The PDK used here is IHP SG13G2 with a modified .lib file: the timing, capacitance and power values were changed, while the .lef, .gds and wire RC files are unchanged. All results below are for the modified .lib, and differ from what the original PDK gives.

--- src/rtl/mac_result_drain_pkg.sv ---
// -----------------------------------------------------------------------------
// mac_pkg
//   Shared definitions for the MAC array result path: lane count, accumulator
//   width and type, lane-index width and the drain FSM state encoding.
//   Imported by mac_result_drain_if and mac_result_drain.
// -----------------------------------------------------------------------------
package mac_pkg;

   localparam int N_MAC  = 8;                // MAC lanes / result words per pass
   localparam int C_W    = 24;               // accumulator width
   localparam int IDX_W  = $clog2(N_MAC);    // width of a lane index
   localparam int WCNT_W = 4;                // settle counter, holds SETTLE-1 for SETTLE in 1..15

   typedef logic [C_W-1:0]   acc_t;
   typedef logic [IDX_W-1:0] idx_t;

   // CLR is only reachable when MAC_DRAIN_CLR_EN is defined.
   typedef enum logic [1:0] {
      IDLE  = 2'd0,
      WAIT  = 2'd1,
      DRAIN = 2'd2,
      CLR   = 2'd3
   } drain_state_e;

endpackage

--- src/rtl/mac_result_drain_if.sv ---
// -----------------------------------------------------------------------------
// mac_result_drain_if
//   Valid/ready result stream from the drain stage to the result writer.
//     res_valid  master->slave  word available
//     res_ready  slave->master  consumer accepts word
//     res_data   master->slave  result word (C_W bits)
//     res_idx    master->slave  lane index of res_data
//     res_last   master->slave  high with the lane N_MAC-1 word
//   Modports: master (drain stage), slave (result writer).
// -----------------------------------------------------------------------------
interface mac_result_drain_if
   import mac_pkg::*;
#(
   parameter int DATA_W = C_W,
   parameter int IDXW   = IDX_W
);

   logic              res_valid;
   logic              res_ready;
   logic [DATA_W-1:0] res_data;
   logic [IDXW-1:0]   res_idx;
   logic              res_last;

   modport master (
      output res_valid,
      output res_data,
      output res_idx,
      output res_last,
      input  res_ready
   );

   modport slave (
      input  res_valid,
      input  res_data,
      input  res_idx,
      input  res_last,
      output res_ready
   );

endinterface

--- src/rtl/mac_result_drain.sv ---
// -----------------------------------------------------------------------------
// mac_result_drain
//   Result drain stage behind the 8-lane MAC array. A falling edge on the
//   array's last-lane enable marks the end of a compute pass; SETTLE cycles
//   later all accumulators are snapshotted and then streamed out one word per
//   handshake. A pass end seen while already busy is dropped and flagged.
//
//   Parameters:
//     SETTLE    cycles from detected pass end to snapshot (legal 1..15)
//     N_MAC/C_W come from mac_pkg so array, drain and writer always agree.
//
//   Ports:
//     clk        sole clock
//     rst_n      synchronous active-low reset
//     done_tap   last-lane enable exported by the array
//     c_in       accumulator outputs of the array, one per lane
//     res        result stream (mac_result_drain_if.master)
//     busy       state is not IDLE
//     overrun    sticky: pass end seen while busy, cleared only by reset
//     clr_out    one-cycle accumulator clear request (MAC_DRAIN_CLR_EN only)
//
//   Build option:
//     MAC_DRAIN_CLR_EN  adds the CLR state and the clr_out port so the
//                       controller can auto-clear the array after each drain.
//                       Undefined: DRAIN returns straight to IDLE.
//
//   All outputs decode from registers only; res_ready never reaches an output
//   combinationally.
// -----------------------------------------------------------------------------
module mac_result_drain
   import mac_pkg::*;
#(
   parameter int SETTLE = 1
)(
   input  logic                    clk,
   input  logic                    rst_n,
   input  logic                    done_tap,
   input  acc_t                    c_in [N_MAC],
   mac_result_drain_if.master      res,
   output logic                    busy,
`ifdef MAC_DRAIN_CLR_EN
   output logic                    clr_out,
`endif
   output logic                    overrun
);

   drain_state_e      r_state;
   drain_state_e      w_next_state;
   logic              r_tap_q;
   logic [WCNT_W-1:0] r_wcnt;
   idx_t              r_idx;
   acc_t              r_snap [N_MAC];
   logic              r_overrun;

   logic              w_pass_end;
   logic              w_last;
   logic              w_hs;

   // Pass end: the enable was high last cycle and is low now.
   assign w_pass_end = r_tap_q & ~done_tap;
   assign w_last     = (r_idx == idx_t'(N_MAC - 1));
   // res_valid is exactly "state is DRAIN", so the handshake uses the state.
   assign w_hs       = (r_state == DRAIN) & res.res_ready;

   // ---------------------------------------------------------------------------
   // FSM: state register
   // ---------------------------------------------------------------------------
   // NOTE: sequential state uses non-blocking assignments so every register
   // samples pre-edge values regardless of process ordering.
   always_ff @(posedge clk) begin
      if (!rst_n) r_state <= IDLE;
      else        r_state <= w_next_state;
   end

   // ---------------------------------------------------------------------------
   // FSM: next-state logic
   // ---------------------------------------------------------------------------
   // NOTE: every combinational output gets a default before the case so no
   // path leaves it unassigned and no latch is inferred.
   always_comb begin
      w_next_state = r_state;
      unique case (r_state)
         IDLE:  if (w_pass_end)     w_next_state = WAIT;
         WAIT:  if (r_wcnt == '0)   w_next_state = DRAIN;
         DRAIN: if (w_hs && w_last) begin
`ifdef MAC_DRAIN_CLR_EN
            w_next_state = CLR;
`else
            w_next_state = IDLE;
`endif
         end
`ifdef MAC_DRAIN_CLR_EN
         CLR:   w_next_state = IDLE;
`endif
         default: w_next_state = IDLE;
      endcase
   end

   // ---------------------------------------------------------------------------
   // FSM: output decode (registered state and datapath only)
   // ---------------------------------------------------------------------------
   always_comb begin
      res.res_valid = 1'b0;
      res.res_data  = '0;
      res.res_idx   = '0;
      res.res_last  = 1'b0;
      busy          = (r_state != IDLE);
`ifdef MAC_DRAIN_CLR_EN
      clr_out       = 1'b0;
`endif
      unique case (r_state)
         DRAIN: begin
            res.res_valid = 1'b1;
            res.res_data  = r_snap[r_idx];
            res.res_idx   = r_idx;
            res.res_last  = w_last;
         end
`ifdef MAC_DRAIN_CLR_EN
         CLR:   clr_out = 1'b1;
`endif
         default: ;
      endcase
   end

   assign overrun = r_overrun;

   // ---------------------------------------------------------------------------
   // Datapath: edge-detect flop, settle counter, lane index, snapshot bank,
   // overrun flag.
   // ---------------------------------------------------------------------------
   always_ff @(posedge clk) begin
      if (!rst_n) begin
         r_tap_q   <= 1'b0;
         r_wcnt    <= '0;
         r_idx     <= '0;
         r_overrun <= 1'b0;
         // NOTE: the snapshot bank is reset on purpose: outputs must read zero
         // straight out of reset, so this is flops, not a RAM.
         for (int i = 0; i < N_MAC; i++) r_snap[i] <= '0;
      end else begin
         r_tap_q <= done_tap;

         // Only IDLE accepts a pass end; anywhere else it is dropped and flagged.
         if (w_pass_end && (r_state != IDLE)) r_overrun <= 1'b1;

         unique case (r_state)
            IDLE: begin
               if (w_pass_end) r_wcnt <= WCNT_W'(SETTLE - 1);
            end
            WAIT: begin
               if (r_wcnt == '0) begin
                  for (int i = 0; i < N_MAC; i++) r_snap[i] <= c_in[i];
                  r_idx <= '0;
               end else begin
                  r_wcnt <= r_wcnt - 1'b1;
               end
            end
            DRAIN: begin
               // Stop at the last lane instead of wrapping; WAIT reloads idx.
               if (w_hs && !w_last) r_idx <= r_idx + 1'b1;
            end
            default: ;
         endcase
      end
   end

endmodule

--- src/flat_wrapper.sv ---
// flat-port wrapper written by rule: the top's interface ports become plain ports
module mac_result_drain_flat import mac_pkg::*;
#(
   parameter int SETTLE = 1
)
  (clk, rst_n, done_tap, c_in, busy, overrun, res_res_valid, res_res_data, res_res_idx, res_res_last, res_res_ready);
  mac_result_drain_if #(.DATA_W(C_W), .IDXW(IDX_W)) res_i ();
  input  logic clk;
  input  logic rst_n;
  input  logic done_tap;
  input  acc_t c_in[N_MAC];
  output logic busy;
  output logic overrun;
  output wire logic [$bits(res_i.res_valid)-1:0] res_res_valid;
  output wire logic [$bits(res_i.res_data)-1:0] res_res_data;
  output wire logic [$bits(res_i.res_idx)-1:0] res_res_idx;
  output wire logic [$bits(res_i.res_last)-1:0] res_res_last;
  input wire logic [$bits(res_i.res_ready)-1:0] res_res_ready;
  assign res_res_valid = res_i.res_valid;
  assign res_res_data = res_i.res_data;
  assign res_res_idx = res_i.res_idx;
  assign res_res_last = res_i.res_last;
  assign res_i.res_ready = res_res_ready;
  mac_result_drain #(.SETTLE(SETTLE)) u_core (.clk(clk), .rst_n(rst_n), .done_tap(done_tap), .c_in(c_in), .res(res_i), .busy(busy), .overrun(overrun));
endmodule
--- config.mk ---
export PLATFORM = ihp-sg13g2
export DESIGN_NAME = mac_result_drain_flat
export DESIGN_NICKNAME = d
export VERILOG_FILES = /design/src/rtl/mac_result_drain_pkg.sv /design/src/rtl/mac_result_drain_if.sv /design/src/rtl/mac_result_drain.sv /design/src/flat_wrapper.sv
export SDC_FILE = /design/constraint.sdc
export NUM_CORES = 1
export LEC_CHECK = 0
export BUFFER_PORTS_ARGS = -buffer_cell sg13g2_buf_2
export CORE_UTILIZATION = 55
export CTS_CLUSTER_SIZE = 4
export DETAILED_ROUTE_END_ITERATION = 12
export HOLD_SLACK_MARGIN = 0.15
export LIB_FILES = /design/modified/sg13g2_stdcell_typ_1p20V_25C.lib
export MAX_ROUTING_LAYER = Metal4
export PLACE_DENSITY = 0.8
export SLEW_MARGIN = 10
export SYNTH_ARGS = -nofsm -noshare
export SYNTH_HDL_FRONTEND = slang
export SYNTH_SLANG_ARGS = --single-unit
--- constraint.sdc ---
create_clock -name clk -period 2 [get_ports clk]
set_input_delay 0.1 -clock clk [delete_from_list [all_inputs] [get_ports clk]]
set_output_delay 0.1 -clock clk [all_outputs]
set_load 0.03 [all_outputs]
--- ihp-sg13g2_excerpts/config.mk ---
# Some lines of ihp-sg13g2/config.mk
# The design's config.mk overrides what is set with ?=.
export DONT_USE_CELLS += \
sg13g2_lgcp_1 \
sg13g2_sighold \
sg13g2_slgcp_1 \
sg13g2_dfrbp_2
export MIN_ROUTING_LAYER    ?= Metal2
export MAX_ROUTING_LAYER    ?= Metal5
--- ihp-sg13g2_excerpts/tech.lef ---
# Some lines of ihp-sg13g2/lef/sg13g2_tech.lef
LAYER Metal2
  TYPE ROUTING ;
  DIRECTION VERTICAL ;
  PITCH 0.48 ;
  WIDTH 0.20 ;
END Metal2
LAYER Metal3
  TYPE ROUTING ;
  DIRECTION HORIZONTAL ;
  PITCH 0.42 ;
  WIDTH 0.20 ;
END Metal3
LAYER Metal4
  TYPE ROUTING ;
  DIRECTION VERTICAL ;
  PITCH 0.48 ;
  WIDTH 0.20 ;
END Metal4
LAYER Metal5
  TYPE ROUTING ;
  DIRECTION HORIZONTAL ;
  PITCH 0.42 ;
  WIDTH 0.20 ;
END Metal5
# Some lines of ihp-sg13g2/lef/sg13g2_stdcell.lef
SITE CoreSite
  CLASS CORE ;
  SIZE 0.48 BY 3.78 ;
END CoreSite
--- ihp-sg13g2_excerpts/setRC.tcl ---
# Some lines of ihp-sg13g2/setRC.tcl
# kohm/um and pF/um, for estimates until the routed wires are extracted.
set_layer_rc -layer Metal2 -resistance 2.53519E-03 -capacitance 1.69121E-04
set_layer_rc -layer Metal3 -resistance 1.54329E-03 -capacitance 1.82832E-04
set_layer_rc -layer Metal4 -resistance 6.31424E-04 -capacitance 1.66454E-04
set_layer_rc -layer Metal5 -resistance 6.84051E-04 -capacitance 8.57431E-05
set_wire_rc -signal -resistance 2.07259E-03 -capacitance 1.73072E-04
set_wire_rc -clock -resistance 2.48603E-03 -capacitance 1.44812E-04
--- ihp-sg13g2_excerpts/modified/cells.lib ---
/* modified .lib (not the original values) */
/* Excerpt of the modified library that the flow read. Cells: for some kinds of gate, the type with
   the most total area after synthesis of the first run. Some cells of the worst setup path after
   layout of the first run are included. Delay tables are given for some arcs of that path, cut to
   the rows and columns near its slews and loads. Where several tables fit an arc's edges, the
   slowest sets its delay; tables that set no delay on this path are left out. The other tables are
   samples, cut to their first index points. Everything else is left out. */
/* /design/modified/sg13g2_stdcell_typ_1p20V_25C.lib (modified) */
library (sg13g2_stdcell_typ_1p20V_25C) {
  delay_model : table_lookup;
  capacitive_load_unit (1,pf);
  leakage_power_unit : "1pW";
  time_unit : "1ns";
  voltage_unit : "1V";
  nom_voltage : 1.2;
  power_lut_template (POWER_7x7ds1) {
    variable_1 : input_transition_time;
    variable_2 : total_output_net_capacitance;
  }
  lu_table_template (TIMING_DELAY_7x7ds1) {
    variable_1 : input_net_transition;
    variable_2 : total_output_net_capacitance;
  }
  power_lut_template (passive_POWER_7x1ds1) {
    variable_1 : input_transition_time;
  }
  cell (sg13g2_a21oi_2) {
    area : 14.5152;
    cell_leakage_power : 210.63;
    pin (Y) {
      direction : "output";
      function : "!((A1*A2)+B1)";
    }
    pin (A1) {
      direction : "input";
      capacitance : 0.0065106;
    }
    pin (A2) {
      direction : "input";
      capacitance : 0.00680991;
    }
    pin (B1) {
      direction : "input";
      capacitance : 0.00631692;
    }
  }
  cell (sg13g2_a22oi_1) {
    area : 10.8486;
    pin (Y) {
      direction : "output";
      function : "!((A1*A2)+(B1*B2))";
      timing () {
        related_pin : "A1";
        timing_sense : negative_unate;
        timing_type : combinational;
        when : "(A2 * B1)";
        cell_rise (TIMING_DELAY_7x7ds1) {
          index_1 ("0.0966, 0.174");
          index_2 ("0.001, 0.0234");
          values ( \
            "0.0844888, 0.225422", \
            "0.10161, 0.253976" \
          );
        }
      }
    }
    pin (A1) {
      direction : "input";
      capacitance : 0.00347604;
    }
    pin (A2) {
      direction : "input";
      capacitance : 0.00346717;
    }
    pin (B1) {
      direction : "input";
      capacitance : 0.00340241;
    }
    pin (B2) {
      direction : "input";
      capacitance : 0.00337724;
    }
  }
  cell (sg13g2_and2_1) {
    area : 9.072;
    cell_leakage_power : 151.371;
    pin (X) {
      direction : "output";
      function : "(A*B)";
      timing () {
        related_pin : "A";
        timing_sense : positive_unate;
        timing_type : combinational;
        cell_rise (TIMING_DELAY_7x7ds1) {
          index_1 ("0.0186, 0.0966");
          index_2 ("0.001, 0.0234, 0.039");
          values ( \
            "0.0696124, 0.141836, 0.187724", \
            "0.103412, 0.176657, 0.222466" \
          );
        }
      }
    }
    pin (A) {
      direction : "input";
      capacitance : 0.00279682;
    }
    pin (B) {
      direction : "input";
      capacitance : 0.00278973;
    }
  }
  cell (sg13g2_buf_16) {
    area : 45.36;
    cell_leakage_power : 2285.89;
    pin (X) {
      direction : "output";
      function : "A";
      timing () {
        related_pin : "A";
        timing_sense : positive_unate;
        timing_type : combinational;
        cell_rise (TIMING_DELAY_7x7ds1) {
          index_1 ("0.0186, 0.0966, 0.174, 0.3294");
          index_2 ("0.001, 0.3744");
          values ( \
            "0.0839544, 0.194913", \
            "0.140415, 0.253164", \
            "0.177039, 0.292812", \
            "0.230298, 0.352457" \
          );
        }
      }
    }
    pin (A) {
      direction : "input";
      capacitance : 0.0211419;
    }
  }
  cell (sg13g2_buf_8) {
    area : 23.5872;
    pin (X) {
      direction : "output";
      function : "A";
      timing () {
        related_pin : "A";
        timing_sense : positive_unate;
        timing_type : combinational;
        cell_fall (TIMING_DELAY_7x7ds1) {
          index_1 ("0.0186, 0.0966");
          index_2 ("0.001, 0.1872");
          values ( \
            "0.0945612, 0.192876", \
            "0.150297, 0.250426" \
          );
        }
      }
    }
    pin (A) {
      direction : "input";
      capacitance : 0.0106216;
    }
  }
  cell (sg13g2_dfrbpq_1) {
    area : 48.9888;
    cell_leakage_power : 459.464;
    pin (Q) {
      direction : "output";
      function : "IQ";
    }
    pin (CLK) {
      direction : "input";
      capacitance : 0.0025758;
      internal_power () {
        rise_power (passive_POWER_7x1ds1) {
          index_1 ("0.0186, 0.0966");
          values ( \
            "0.0156865, 0.0151379" \
          );
        }
      }
    }
    pin (D) {
      direction : "input";
      capacitance : 0.00132025;
    }
    pin (RESET_B) {
      direction : "input";
      capacitance : 0.00473059;
    }
    ff (IQ,IQN) {
      clear : "RESET_B'";
      clocked_on : "CLK";
      next_state : "D";
    }
  }
  cell (sg13g2_dfrbpq_2) {
    area : 50.8032;
    pin (Q) {
      direction : "output";
      function : "IQ";
      timing () {
        related_pin : "CLK";
        timing_sense : non_unate;
        timing_type : rising_edge;
        cell_rise (TIMING_DELAY_7x7ds1) {
          index_1 ("0.0186, 0.0966");
          index_2 ("0.001, 0.0468");
          values ( \
            "0.306487, 0.437818", \
            "0.375201, 0.506517" \
          );
        }
      }
    }
    pin (CLK) {
      direction : "input";
      capacitance : 0.00258453;
    }
    pin (D) {
      direction : "input";
      capacitance : 0.00132365;
    }
    pin (RESET_B) {
      direction : "input";
      capacitance : 0.00477157;
    }
    ff (IQ,IQN) {
      clear : "RESET_B'";
      clocked_on : "CLK";
      next_state : "D";
    }
  }
  cell (sg13g2_inv_1) {
    area : 5.4432;
    cell_leakage_power : 78.124;
    pin (Y) {
      direction : "output";
      function : "!(A)";
    }
    pin (A) {
      direction : "input";
      capacitance : 0.00346961;
    }
  }
  cell (sg13g2_inv_2) {
    area : 7.2576;
    pin (Y) {
      direction : "output";
      function : "!(A)";
      timing () {
        related_pin : "A";
        timing_sense : negative_unate;
        timing_type : combinational;
        cell_fall (TIMING_DELAY_7x7ds1) {
          index_1 ("0.0966, 0.174");
          index_2 ("0.001, 0.0468");
          values ( \
            "0.0420883, 0.144216", \
            "0.0528435, 0.185964" \
          );
        }
      }
    }
    pin (A) {
      direction : "input";
      capacitance : 0.0068666;
    }
  }
  cell (sg13g2_mux4_1) {
    area : 38.1024;
    cell_leakage_power : 544.021;
    pin (X) {
      direction : "output";
      function : "(A0*(!S0*!S1))+(A1*(S0*!S1))+(A2*(!S0*S1))+(A3*(S0*S1))";
      timing () {
        related_pin : "S0";
        timing_sense : negative_unate;
        timing_type : combinational;
        when : "(A2 * !A3 * S1)";
        cell_fall (TIMING_DELAY_7x7ds1) {
          index_1 ("0.0186, 0.0966, 0.174");
          index_2 ("0.001, 0.0234, 0.039, 0.0648");
          values ( \
            "0.239647, 0.339208, 0.388686, 0.462783", \
            "0.288346, 0.387734, 0.437345, 0.51173", \
            "0.319413, 0.418692, 0.467764, 0.542371" \
          );
        }
      }
      internal_power () {
        related_pin : "S1";
        rise_power (POWER_7x7ds1) {
          index_1 ("0.0186, 0.0966, 0.174");
          index_2 ("0.001, 0.0234, 0.039");
          values ( \
            "0.00989051, 0.0102884, 0.0103492", \
            "0.0102807, 0.0107627, 0.0107944", \
            "0.0106424, 0.011007, 0.0111027" \
          );
        }
      }
    }
    pin (A0) {
      direction : "input";
      capacitance : 0.0026711;
    }
    pin (A1) {
      direction : "input";
      capacitance : 0.00264935;
    }
    pin (A2) {
      direction : "input";
      capacitance : 0.00266981;
    }
    pin (A3) {
      direction : "input";
      capacitance : 0.0027291;
    }
    pin (S0) {
      direction : "input";
      capacitance : 0.00791883;
    }
    pin (S1) {
      direction : "input";
      capacitance : 0.00481733;
    }
  }
  cell (sg13g2_nand2_2) {
    area : 10.8864;
    cell_leakage_power : 197.532;
    pin (Y) {
      direction : "output";
      function : "!(A*B)";
      timing () {
        related_pin : "A";
        timing_sense : negative_unate;
        timing_type : combinational;
        cell_rise (TIMING_DELAY_7x7ds1) {
          index_1 ("0.0186, 0.0966, 0.174");
          index_2 ("0.001, 0.0468");
          values ( \
            "0.021467, 0.0910278", \
            "0.0409205, 0.13582", \
            "0.05032, 0.171111" \
          );
        }
      }
      internal_power () {
        related_pin : "B";
        rise_power (POWER_7x7ds1) {
          index_1 ("0.0186, 0.0966, 0.174");
          index_2 ("0.001, 0.0468, 0.078");
          values ( \
            "0.00445162, 0.00483641, 0.00477041", \
            "0.00412677, 0.00451957, 0.00456785", \
            "0.00443648, 0.00443236, 0.00449575" \
          );
        }
      }
    }
    pin (A) {
      direction : "input";
      capacitance : 0.00665403;
    }
    pin (B) {
      direction : "input";
      capacitance : 0.00679862;
    }
  }
  cell (sg13g2_nor3_1) {
    area : 9.072;
    cell_leakage_power : 70.3622;
    pin (Y) {
      direction : "output";
      function : "!(A+B+C)";
      timing () {
        related_pin : "A";
        timing_sense : negative_unate;
        timing_type : combinational;
        cell_rise (TIMING_DELAY_7x7ds1) {
          index_1 ("0.0186, 0.0966");
          index_2 ("0.001, 0.0234");
          values ( \
            "0.0875139, 0.314186", \
            "0.116668, 0.345402" \
          );
        }
      }
    }
    pin (A) {
      direction : "input";
      capacitance : 0.00313142;
    }
    pin (B) {
      direction : "input";
      capacitance : 0.00314315;
    }
    pin (C) {
      direction : "input";
      capacitance : 0.00301471;
    }
  }
  cell (sg13g2_o21ai_1) {
    area : 9.072;
    cell_leakage_power : 144.37;
    pin (Y) {
      direction : "output";
      function : "!((A1+A2)*B1)";
      timing () {
        related_pin : "A1";
        timing_sense : negative_unate;
        timing_type : combinational;
        cell_rise (TIMING_DELAY_7x7ds1) {
          index_1 ("0.0186, 0.0966, 0.174");
          index_2 ("0.001, 0.0234");
          values ( \
            "0.111625, 0.373457", \
            "0.159232, 0.427573", \
            "0.190186, 0.473888" \
          );
        }
      }
    }
    pin (A1) {
      direction : "input";
      capacitance : 0.00418072;
    }
    pin (A2) {
      direction : "input";
      capacitance : 0.00414234;
    }
    pin (B1) {
      direction : "input";
      capacitance : 0.00397994;
    }
  }
  cell (sg13g2_or2_1) {
    area : 9.072;
    cell_leakage_power : 117.193;
    pin (X) {
      direction : "output";
      function : "(A+B)";
      timing () {
        related_pin : "A";
        timing_sense : positive_unate;
        timing_type : combinational;
        cell_rise (TIMING_DELAY_7x7ds1) {
          index_1 ("0.0186, 0.0966");
          index_2 ("0.001, 0.0234");
          values ( \
            "0.100333, 0.217767", \
            "0.166484, 0.28485" \
          );
        }
      }
    }
    pin (A) {
      direction : "input";
      capacitance : 0.00303656;
    }
    pin (B) {
      direction : "input";
      capacitance : 0.00282546;
    }
  }
  cell (sg13g2_tiehi) {
    area : 7.2576;
    cell_leakage_power : 65.6147;
    pin (L_HI) {
      direction : "output";
      function : "1";
    }
  }
}
Results with the modified .lib:
## Yosys cells after proc, flatten, opt, wreduce, memory -nomap -nowiden

Memory sizes are Yosys's and may differ from the RTL's. A register that Yosys moved wholly into a read port is not among the register bits.
Cells that the tools add are included.

- Flip-flop bits (word level): 11
- Memories kept: 1
- Input bits: 196
- Memory bits (writable): 192

Memories:

| name | depth | width | rd ports | clocked after Yosys merged registers in | wr ports | line | RTL |
|---|---|---|---|---|---|---|---|
| u_core.r_snap | 8 | 24 | 1 | 1 | 8 | mac_result_drain.sv:52 | `acc_t r_snap [N_MAC];` |

- Reduce and logical (&&, ||, !) cells: 12
- Add/subtract/negate cells: 2
- Multiplexer cells: 29
- Bitwise gates (word level): 11
- Eq/ne operators: 8

Operators by type and width:

| operator | number |
|---|---|
| 24-bit 2-to-1 mux | 9 |
| 3-bit 2-to-1 mux | 5 |
| 3-bit AND reduction | 3 |
| 4-bit 2-to-1 mux | 2 |
| 1-bit bitwise OR | 8 |
| 4-bit one-hot mux with 2 select lines | 1 |
| 1-bit 2-to-1 mux | 7 |
| 2-bit 2-to-1 mux | 3 |
| 2-bit inequality test (second input constant) | 3 |
| 2-bit one-hot mux with 3 select lines | 1 |
| 3-bit one-hot mux with 2 select lines | 1 |
| 2-bit nonzero test | 3 |
| 4-bit logical NOT | 1 |
| 2-bit by 1-bit inequality test with 1-bit output (second input constant) | 2 |
| 4-bit by 1-bit subtractor with 4-bit output (second input constant) | 1 |
| 3-bit by 1-bit adder with 3-bit output (second input constant) | 1 |
| 3-bit == test (second input constant) | 1 |
| 1-bit logical AND | 3 |
| 1-bit AND | 2 |
| 2-bit by 1-bit == test with 1-bit output (second input constant) | 1 |
| 2-bit == test (second input constant) | 1 |
| 2-bit logical NOT | 1 |
| 1-bit logical NOT | 1 |
| 1-bit inverter | 1 |

## Depth between registers and ports, before layout

Gate-level depths: netlist of the first run.

- Depth in word-level cells: 7
- Mapped depth: 7
- Mapped depth without buffers: 4

## Worst setup path before layout of the first run

No wires, ideal clock.

- Path kind: register to register
- Start point: register u_core.r_wcnt[2]
- End point: memory u_core.r_snap[0][23] (netlist bit)
- Clock period less this slack: 1.660 ns
- Arrival: 1.416 ns
- Buffers on the path: 3
- Setup slack: 0.340 ns
- Cell stages (with the launch flop): 8
- Path through: dfrbpq_1 -> or2_1 -> nor4_2 -> buf_8 -> buf_16 -> buf_16 -> nand2_2 -> a21oi_2

RTL lines:

| item | line | RTL |
|---|---|---|
| from (decl) | mac_result_drain.sv:50 | `logic [WCNT_W-1:0] r_wcnt;` |
| from (signal assigned) | mac_result_drain.sv:148 | `if (w_pass_end) r_wcnt <= WCNT_W'(SETTLE - 1);` |
| from (signal assigned) | mac_result_drain.sv:155 | `r_wcnt <= r_wcnt - 1'b1;` |
| to (decl) | mac_result_drain.sv:52 |  |

## The excerpt's cells in the synthesized netlist of the first run

Cells by type:

| cell type | number | total area (µm²) |
|---|---|---|
| dfrbpq_1 | 206 | 10091.7 |
| nand2_2 | 180 | 1959.6 |
| mux4_1 | 48 | 1828.9 |
| a21oi_2 | 100 | 1451.5 |
| buf_16 | 20 | 907.2 |
| a22oi_1 | 25 | 271.2 |
| inv_1 | 30 | 163.3 |
| buf_8 | 6 | 141.5 |
| nor3_1 | 6 | 54.4 |
| o21ai_1 | 6 | 54.4 |
| and2_1 | 5 | 45.4 |
| or2_1 | 2 | 18.1 |
| tiehi | 1 | 7.3 |
| other types (14) | 387 | 3226.0 |
| total | 1022 | 20220.5 |

## Worst setup path after layout of the first run, arc by arc

Extracted parasitics: loads include the wires, and delays are computed at the effective capacitance, not at the whole load.

- Path kind: register to output
- Launch clock arrival: 0.5803 ns

Arcs:

| cell type | pins | transitions | wire delay to the input (ns) | input transition (ns) | load (pF) | cell delay (ns) |
|---|---|---|---|---|---|---|
| dfrbpq_2 | CLK -> Q | rise -> rise | 0.0000 | 0.0386 | 0.0377 | 0.4290 |
| buf_16 | A -> X | rise -> rise | 0.0005 | 0.1584 | 0.1472 | 0.2098 |
| buf_16 | A -> X | rise -> rise | 0.0101 | 0.0832 | 0.0704 | 0.1509 |
| mux4_1 | S0 -> X | rise -> fall | 0.0025 | 0.0496 | 0.0239 | 0.3597 |
| a22oi_1 | A1 -> Y | fall -> rise | 0.0008 | 0.1226 | 0.0155 | 0.1840 |
| inv_2 | A -> Y | rise -> fall | 0.0003 | 0.1702 | 0.0169 | 0.0976 |
| buf_8 | A -> X | fall -> fall | 0.0004 | 0.0702 | 0.0347 | 0.1492 |

- Arrival: 2.1758 ns
- Required time: 1.9000 ns
- Setup slack: -0.2758 ns

Results with the modified .lib:
==> flow_summary_export.csv, run 1 <==
group,metric,value,unit
global_routing,grt_pass1_vias,10700,
detailed_routing,via_per_inst,5.97,
final_layout,area_growth,52.0,%
power_and_ir_drop,p_comb_share,7.5,%
detailed_routing,drtAntennaViolNets,0,
setup_path,path_max_fanout,8,
placement,io_buffers,226,
detailed_routing,drt_pass1_iterations,4,
sta,drv_fanout,0,
setup_path,end_kind,"primary output",
synthesis,synth_compound_area_share,13.3,%
synthesis,synth_comb_area_leader,"simple AND/OR/NAND/NOR gates",
global_routing,grt_usage,20.4,%
sta,fin_ws,-276,ps
detailed_routing,vias,10800,
synthesis,ys_seq_area_share,49.9,%
power_and_ir_drop,swShare,13.0,%
sta,post-route-period-util,114,%
sta,min_period,2280,ps
synthesis,synthSimpleGateAreaFrac,18.8,%
global_routing,grt_remaining_overflow,0,
floorplan,core,36100,sq um
sta,hold_viol_final,0,
setup_path,r2r_slack,-230,ps
cts,clkLatencyLatePin,580,ps
cts,cts.clk_slew.worst_paths,40,ps
outcome,outcome,"finished with violations",
sta,grt_setup_unrepaired,"yes",
placement,dp_slack,-292,ps
synthesis,synth_area,20200,sq um
final_layout,layout-drive-gt1-share,38.3,%
power_and_ir_drop,power_density,610,nW/um^2
global_routing,busiest_layer,"Metal2",
floorplan,start_util,56.0,%
floorplan,dieArea,51400,sq um
global_routing,grt_max_degree,9,
final_layout,finalCoreUtilization,85.1,%
cts,cts_tree,"built",
outcome,violations,"negative setup slack",
placement,placed_area,23900,sq um
synthesis,yosysUniqueCellTypes,27,
detailed_routing,routedWlPerCell,32.4,um
global_routing,antenna_found_initial,0,
final_layout,final_area,30700,sq um
sta,drv_slew,0,
sta,timing.hold.ws,336,ps
floorplan,io_pins,227,
global_routing,use_metal4,2.54,%
final_layout,final_common_cell,"buf_2",
synthesis,synthXorXnorAreaFrac,0,%
global_routing,use_metal2,41.1,%
synthesis,synth_mux_area_share,9.04,%
final_layout,finalNetCount,1999,
detailed_routing,drtIter0Drc,957,
power_and_ir_drop,p_int,16.3,mW
hold_path,hold_class,"in -> reg",
cts,cts_root_buf,"buf_8",
setup_path,cp.arrival,2180,ps
floorplan,num_rows,50,
power_and_ir_drop,p_total,18.8,mW
detailed_routing,drt-total-wl,58.6,mm
floorplan,fp.dieH,227,um
final_layout,layout_common_cells,"buf_2, nand2_1, tiehi",
global_routing,use_metal3,18.1,%
floorplan,n_tap_cell,0,
power_and_ir_drop,pwr-share-clk,48.7,%
setup_path,critPathLaunchType,"flop",
synthesis,yosys-top-cells-area,"dfrbpq_1, nand2_2, mux4_1, nand2_1, a21oi_2",
power_and_ir_drop,p_leak,891,nW
sta,worst_clock_skew,14.2,ps
setup_path,cp_data_required_time,1900,ps
synthesis,yosysTopAreaCellShare,49.9,%
setup_path,criticalPathCategory,"reg -> out",
cts,cts_sinks,206,
cts,ctsHtreeMaxLevel,3,
sta,worstMarginPinSlew,428,ps
final_layout,num_antenna_cells,0,
detailed_routing,drc,0,
cts,clk_path_buf_depth,3,
power_and_ir_drop,power_frac_seq,43.8,%
sta,setup-violations-final,170,
global_routing,grt_pass1_wl,85.1,mm
floorplan,die_width,227,um
synthesis,synth_top_cell_by_area,"dfrbpq_1",
placement,place_congestion,0.688,
power_and_ir_drop,vdd_drop_max,40.8,mV
synthesis,synth-seq-cells,206,
cts,numCtsBuffers,61,
placement,hpwlAfterDp,35.9,mm
run,drv_cap,0,
sta,slew_headroom,82.9,%
synthesis,synth_area_per_cell,19.8,sq um
synthesis,synth_warnings,1,
synthesis,synthCells,1022,
sta,fmax,439,MHz
power_and_ir_drop,p_sw,2.43,mW
layer usage:
| layer | share of wire [%] | vias to the layer above | wire length (um) |
|---|---|---|---|
| Metal2 | 55 | 5113 | 32200 |
| Metal3 | 35 | 636 | 20700 |
| Metal5 | 0 | - | 0 |
| Metal4 | 9.6 | 0 | 5610 |
| Metal1 | - | 5034 | - |
power groups by stage:
stage | Combinational, mW | Clock (mW) | Sequential [mW]
final | 1.41 | 9.14 | 8.21
after global routing | 1.47 | 9.32 | 8.22
after CTS | 1.33 | 9.08 | 8.21
after detailed placement | 0.913 | 0 | 8.31
after global placement | 0.898 | 0 | 8.30
after floorplan | 0.611 | 0 | 8.28
cell type report:
cell class                 instances  area, sq um
fill                            1056         5360
inverter                          30          194
clock buffer                      66         2770
sequential                       206        10100
tie                              206         1500
multi-input combinational        701         8320
timing repair buffer             597         7870
timing repair:
action                     CTS  global route
setup buffers                7             6
gates resized for setup     78            19
hold endpoints to repair   205             0
hold buffers               200             0
pin swaps                   17             6
setup endpoints to repair   45           215
per-stage QoR:
step	setup TNS (ps)	instances
4_1_cts	-8400	1801
2_1_floorplan	0	1227
6_report	-19190	1806
5_1_grt	-31080	1806
3_3_place_gp	0	1524
3_5_place_dp	-13030	1528
synthesized netlist by cell type:
cell and number:
nand3_1 3, a21oi_1 100, nand2_2 180, a21oi_2 100, a22oi_1 25, nand3b_1 1
buf_8 6, buf_1 23, and3_1 1, nand2_1 211, nor3_1 6, buf_4 22
buf_16 20, o21ai_1 6, nand4_1 1, and2_1 5, nand2b_2 1, nor2_1 4
nand2b_1 1, or2_1 2, tiehi 1, mux4_1 48, dfrbpq_1 206, inv_1 30
buf_2 13, nor4_2 1, nor2b_1 5
critical path: stages, from the launching register on:
cell	delay (ps)
dfrbpq_2	430
buf_16	210
buf_16	150
mux4_1	360
a22oi_1	180
inv_2	100
buf_8	150
flip-flops by register name, indices dropped and copies added, names as in the netlist, named ones only:
name	cells
u_core.overrun	1
u_core.r_snap	192
u_core.r_wcnt	4
u_core.r_tap_q	1
u_core.r_idx	3
u_core.r_state	2
logic make-up (layout without fill, tap and decap cells):
group                  after synthesis  after routing
AND/OR/NAND/NOR                    422            422
AO/OA/AOI/OAI                      231            231
flip-flops                         206            206
buffers and inverters              114            693
multiplexers                        48             48
other                                1            206
path summary, 6_finish.rpt:
kind / start / endpoint / cells past startpoint
min: c_in[85] / u_core.r_snap[4][13] / 4
max: flop / res_res_data[13] / 6
min reg2reg: u_core.r_snap[4][20] / u_core.r_snap[4][20] / 2
max reg2reg: u_core.r_wcnt[2] / u_core.r_snap[2][19] / 7
(Power assumes the default switching activity.)
==> run 2: changes to the inputs <==
--- a/config.mk
+++ b/config.mk
@@ -13,6 +13,7 @@
 export LIB_FILES = /design/modified/sg13g2_stdcell_typ_1p20V_25C.lib
 export MAX_ROUTING_LAYER = Metal4
 export PLACE_DENSITY = 0.8
+export REMOVE_ABC_BUFFERS = 1
 export SLEW_MARGIN = 10
 export SYNTH_ARGS = -nofsm -noshare
 export SYNTH_HDL_FRONTEND = slang
Results with the modified .lib:
==> run 2 against run 1 <==
Against the previous run:
- the flow still finishes with violations (negative setup slack)
- via count shrank 2.3%
- final area grew 2.0%
- wire length shrank 4.9%
- largest power group unchanged
==> flow_summary_export.csv, run 2 (synthesis gave the netlist of run 1 again) <==
group,metric,value,unit
detailed_routing,drtIter0Drc,907,
global_routing,grt_pass1_wl,80.1,mm
floorplan,fp.dieH,227,um
hold_path,hold_path_end,"u_core.r_snap[2][0]",
cts,numCtsBuffers,61,
global_routing,grt_pass1_vias,10500,
placement,place_congestion,0.670,
global_routing,grt_remaining_overflow,0,
setup_path,end_kind,"primary output",
detailed_routing,drt_pass1_iterations,6,
cts,ctsHtreeMaxLevel,3,
global_routing,antenna_found_initial,0,
hold_path,hold_class,"in -> reg",
setup_path,r2r-end,"u_core.r_snap[6][17]",
sta,fin_ws,-157,ps
setup_path,crit_slowest_cell,"dfrbpq_2",
final_layout,layout-drive-gt1-share,40.2,%
floorplan,io_pins,227,
setup_path,cp.arrival,2060,ps
sta,hold_viol_final,0,
setup_path,critPathLaunchType,"flop",
setup_path,crit_path_max_incr_delay,390,ps
hold_path,hold_depth,4,
setup_path,r2r_slack,-20,ps
outcome,outcome,"finished with violations",
detailed_routing,via_per_inst,5.84,
setup_path,path_max_fanout,6,
sta,min_period,2160,ps
power_and_ir_drop,p_leak,897,nW
floorplan,start_util,56.0,%
sta,post-route-period-util,108,%
placement,hpwlAfterDp,32.6,mm
floorplan,num_rows,50,
setup_path,path_buf_inv,4,
sta,worst_clock_skew,10.2,ps
detailed_routing,drc,0,
sta,worstMarginPinSlew,425,ps
sta,final.setup.tns,-2810,ps
hold_path,worstHoldStart,"c_in[120]",
floorplan,dieArea,51400,sq um
final_layout,layout_common_cells,"buf_2, nand2_1, tiehi",
cts,cts_root_buf,"buf_8",
detailed_routing,routedWlPerCell,30.9,um
setup_path,cp_data_required_time,1900,ps
final_layout,final_cell_count_no_fill,1805,
run,drv_cap,0,
global_routing,grt_max_degree,9,
floorplan,core,36100,sq um
sta,fmax,464,MHz
power_and_ir_drop,swShare,12.7,%
sta,timing.hold.ws,342,ps
power_and_ir_drop,p_total,18.8,mW
setup_path,path_delay_family,"buffers and inverters",
setup_path,r2r_cells,9,
setup_path,crit-reg2reg-launch,"u_core.r_state[0]",
detailed_routing,route.metal3.wl,20.1,mm
sta,setup-violations-final,25,
cts,cts_tree,"built",
power_and_ir_drop,power_frac_seq,43.8,%
detailed_routing,drt-total-wl,55.7,mm
sta,drv_fanout,0,
power_and_ir_drop,p_int,16.4,mW
sta,slew_headroom,83.1,%
floorplan,die_width,227,um
cts,clkLatencyLatePin,580,ps
placement,io_buffers,226,
cts,cts_sinks,206,
power_and_ir_drop,p_comb_share,7.8,%
placement,placed_area,23900,sq um
floorplan,n_tap_cell,0,
placement,dp_slack,-110,ps
power_and_ir_drop,pwr-share-clk,48.4,%
final_layout,num_antenna_cells,0,
global_routing,grt_usage,18.7,%
cts,clk_path_buf_depth,3,
placement,dp_cells,1522,
power_and_ir_drop,vdd_drop_max,23.9,mV
final_layout,largest_reg_flops,192,
sta,grt_setup_unrepaired,"yes",
setup_path,path_common_cell,"buf_8",
final_layout,area_growth,55.1,%
final_layout,max_flop_register,"u_core.r_snap",
final_layout,finalNetCount,1998,
detailed_routing,drtAntennaViolNets,0,
final_layout,final_area,31400,sq um
power_and_ir_drop,p_sw,2.38,mW
power_and_ir_drop,power_density,598,nW/um^2
final_layout,finalCoreUtilization,86.9,%
setup_path,cp_cell_sequence,"buf_8, buf_8, mux4_1, a22oi_1, inv_2, buf_8",
final_layout,final_common_cell,"buf_2",
final_layout,fillCellCount,974,
detailed_routing,wl_metal2,31.5,mm
detailed_routing,vias,10500,
sta,drv_slew,0,
final_layout,reg.largest.list,"u_core.r_snap x192, u_core.r_wcnt x4, u_core.r_idx x3",
cts,cts.clk_slew.worst_paths,40,ps
outcome,violations,"negative setup slack",
setup_path,criticalPathCategory,"reg -> out",
detailed_routing,metal4WireLength,4.12,mm
-- run 2: final cells by class --
class | count | area, sq um | share of cell area [%]
tie | 206 | 1500 | 4.77
clock buffer | 66 | 2770 | 8.82
multi-input combinational | 701 | 8370 | 26.7
timing repair buffer | 596 | 8440 | 26.9
sequential | 206 | 10100 | 32.2
inverter | 30 | 205 | 0.654
-- run 2: worst max-delay path by stage --
stage | from | to | slack (ps) | cells past startpoint
floorplan | u_core.r_wcnt[2] | u_core.r_snap[6][10] | -8890 | 4
global placement | u_core.r_wcnt[3] | u_core.r_snap[7][7] | -80 | 6
detailed placement | u_core.r_wcnt[3] | u_core.r_snap[0][2] | -110 | 6
CTS | u_core.r_state[0] | res_res_data[16] | -170 | 8
global route | flop | res_res_data[6] | -260 | 6
finish | flop | res_res_data[11] | -160 | 6
-- run 2: routing by layer --
layer	part of all wire, %	GRT usage [%]
Metal2	56	38.0
Metal3	36	17.3
Metal4	7.4	1.40
Metal5	0	-
-- run 2: what timing repair did --
item | 4_1_cts | 5_1_grt
setup buffers | 9 | 14
pin swaps | 7 | 17
hold buffers | 196 | 0
setup endpoints to repair | 165 | 161
gates resized for setup | 80 | 94
gates cloned | 0 | 0
hold endpoints to repair | 204 | 0
-- run 2: worst min-delay path, stage by stage --
cell	delay [ps]
dlygate4sd3_1	540
buf_2	130
nand2_2	40
a21oi_2	40
-- run 2: power by group through the flow --
| stage | registers (mW) | clock network, mW | logic (mW) |
|---|---|---|---|
| 6_report | 8.21 | 9.08 | 1.47 |
| 5_1_grt | 8.22 | 9.27 | 1.53 |
| 4_1_cts | 8.21 | 9.04 | 1.31 |
| 3_5_place_dp | 8.30 | 0 | 0.894 |
| 3_3_place_gp | 8.30 | 0 | 0.880 |
| 2_1_floorplan | 8.29 | 0 | 0.743 |
==> run 3: changes to the inputs <==
--- a/config.mk
+++ b/config.mk
@@ -6,13 +6,13 @@
 export NUM_CORES = 1
 export LEC_CHECK = 0
 export BUFFER_PORTS_ARGS = -buffer_cell sg13g2_buf_2
-export CORE_UTILIZATION = 55
+export CORE_UTILIZATION = 51
 export CTS_CLUSTER_SIZE = 4
 export DETAILED_ROUTE_END_ITERATION = 12
 export HOLD_SLACK_MARGIN = 0.15
 export LIB_FILES = /design/modified/sg13g2_stdcell_typ_1p20V_25C.lib
 export MAX_ROUTING_LAYER = Metal4
-export PLACE_DENSITY = 0.8
+export PLACE_DENSITY = 0.78
 export REMOVE_ABC_BUFFERS = 1
 export SLEW_MARGIN = 10
 export SYNTH_ARGS = -nofsm -noshare
==> constraint.sdc (replaced) <==
create_clock -name clk -period 1.8 [get_ports clk]
set_input_delay 0.09 -clock clk [delete_from_list [all_inputs] [get_ports clk]]
set_output_delay 0.09 -clock clk [all_outputs]
set_load 0.03 [all_outputs]
Results with the modified .lib:
==> run 3 against run 2 <==
Against the previous run:
- critical path depth is 2 higher
- first-iteration DRC count is 11% lower
- clock skew increased by 3.2 ps
- worst hold slack got worse by 6.7 ps
- the flow still finishes with violations (negative setup slack)
- critical endpoint is now res_res_data[2]
- sequential power up 11%
- register-to-register slack lost 110 ps
- count of clock-buffer cells in the layout is the same
- global-route usage is 0.29 points lower
- highest routed layer unchanged
- combinational power rose by 28%
==> flow_summary_export.csv, run 3 (synthesis gave the netlist of run 1 again) <==
group,metric,value,unit
final_layout,max_flop_register,"u_core.r_snap",
global_routing,grt_pass1_vias,10800,
sta,worst_clock_skew,13.4,ps
power_and_ir_drop,p_total,21.1,mW
final_layout,layout_common_cells,"buf_2, tiehi, dfrbpq_1",
setup_path,crit-reg2reg-launch,"u_core.r_state[0]",
sta,grt_setup_unrepaired,"yes",
detailed_routing,drt_pass1_iterations,5,
setup_path,criticalPathCategory,"reg -> out",
sta,fmax,456,MHz
cts,cts_root_buf,"buf_8",
sta,fin_ws,-391,ps
setup_path,path_delay_family,"buffers and inverters",
hold_path,hold_class,"in -> reg",
setup_path,cp_data_required_time,1710,ps
floorplan,fp.dieH,234,um
final_layout,layout-drive-gt1-share,45.9,%
cts,clk_path_buf_depth,3,
setup_path,crit_slowest_cell,"dfrbpq_2",
detailed_routing,via_per_inst,5.74,
global_routing,antenna_found_initial,0,
outcome,violations,"negative setup slack",
setup_path,crit_path_end,"res_res_data[2]",
global_routing,grt_max_degree,9,
power_and_ir_drop,p_leak,1060,nW
floorplan,n_tap_cell,0,
floorplan,io_pins,227,
hold_path,hold_depth,4,
cts,cts_tree,"built",
detailed_routing,drt-total-wl,56.7,mm
setup_path,cp.arrival,2100,ps
global_routing,grt_usage,18.5,%
final_layout,finalNetCount,2014,
detailed_routing,routedWlPerCell,31.1,um
setup_path,cp-startpoint,"u_core.r_state[0]",
final_layout,reg.largest.list,"u_core.r_snap x192, u_core.r_wcnt x4, u_core.r_idx x3",
sta,drv_fanout,0,
setup_path,path_buf_inv,5,
final_layout,num_antenna_cells,0,
sta,drv_slew,0,
sta,setup-violations-final,199,
setup_path,end_kind,"primary output",
final_layout,fillCellCount,1110,
setup_path,r2r-end,"u_core.r_snap[5][8]",
cts,ctsHtreeMaxLevel,3,
setup_path,critPathLaunchType,"flop",
setup_path,r2r_slack,-130,ps
setup_path,r2r_cells,8,
cts,cts_sinks,206,
sta,post-route-period-util,122,%
placement,io_buffers,226,
final_layout,final_common_cell,"buf_2",
setup_path,crit_path_max_incr_delay,340,ps
detailed_routing,drtIter0Drc,809,
global_routing,grt_pass1_wl,84.2,mm
cts,clkLatencyLatePin,580,ps
setup_path,cp.depth,8,
cts,cts.clk_slew.worst_paths,40,ps
detailed_routing,drc,0,
floorplan,start_util,51.8,%
power_and_ir_drop,power_density,641,nW/um^2
placement,hpwlAfterDp,32.5,mm
power_and_ir_drop,vdd_drop_max,24.1,mV
sta,hold_viol_final,0,
run,drv_cap,0,
global_routing,grt_remaining_overflow,0,
placement,place_congestion,0.682,
floorplan,die_width,234,um
floorplan,dieArea,54800,sq um
cts,numCtsBuffers,61,
setup_path,path_max_fanout,8,
outcome,outcome,"finished with violations",
sta,min_period,2190,ps
sta,slew_headroom,83.2,%
floorplan,num_rows,52,
setup_path,cp_cell_sequence,"buf_2, nor2b_2, nor2b_2, buf_8, buf_1, a22oi_1, inv_2, buf_8",
sta,worstMarginPinSlew,420,ps
detailed_routing,drtAntennaViolNets,0,
floorplan,core,39100,sq um
detailed_routing,vias,10500,
placement,dp_slack,-69.5,ps
sta,timing.hold.ws,335,ps
final_layout,largest_reg_flops,192,
final_layout,area_growth,63.0,%
[run 3: report_power, final]
| group | internal, mW | switching (mW) |
|---|---|---|
| Combinational | 1.24 | 0.636 |
| Sequential | 9.06 | 0.0638 |
| Clock | 8.10 | 2.03 |
[run 3: cell type report]
| class | instances | area, sq um | area share, % |
|---|---|---|---|
| Timing Repair Buffer | 612 | 9590 | 29.1 |
| Clock buffer | 66 | 2770 | 8.40 |
| Inverter | 30 | 205 | 0.622 |
| Multi-Input combinational cell | 701 | 8790 | 26.7 |
| Sequential cell | 206 | 10100 | 30.7 |
| Tie cell | 206 | 1500 | 4.54 |
[run 3: timing repair]
action,CTS,global route
hold buffers,196,0
resized for setup,223,77
setup buffers,18,7
setup endpoints to repair,165,223
pin swaps,150,18
endpoints found under the hold margin,205,0
[run 3: worst min path at each step]
stage | to | start | slack [ps]
final | u_core.r_snap[4][18] | c_in[90] | 340
after global routing | u_core.r_snap[2][22] | c_in[142] | 310
after CTS | u_core.r_snap[2][11] | c_in[131] | 310
after detailed placement | u_core.r_snap[5][4] | c_in[52] | 330
after global placement | u_core.r_snap[1][4] | c_in[148] | 330
after floorplan | u_core.r_wcnt[3] | rst_n | 210
[run 3: through the flow]
stage / cells / setup TNS, ps / area (sq um) / util, %
floorplan: 1143 / -1819120 / 20100 / -
global placement: 1535 / -225 / 24300 / 62.1
detailed placement: 1535 / -1800 / 24300 / 62.1
CTS: 1814 / -11860 / 32400 / 82.9
global route: 1821 / -33780 / 33000 / 84.4
finish: 1821 / -15860 / 33000 / 84.4
[run 3: routing by layer]
metal   share of wire (%)  global-route usage (%)  routed length, um
Metal5                  0                       -                  0
Metal4                5.8                    1.17               3310
Metal3                 36                    16.8              20200
Metal2                 59                    37.8              33200
[run 3: worst register-to-register path: stages, from the launching register on]
cell and delay, ps:
dfrbpq_2 350, buf_2 140, nand2b_2 100, nor4_2 290, buf_8 320, buf_16 200
buf_16 130, nand2_2 60, a21oi_2 80
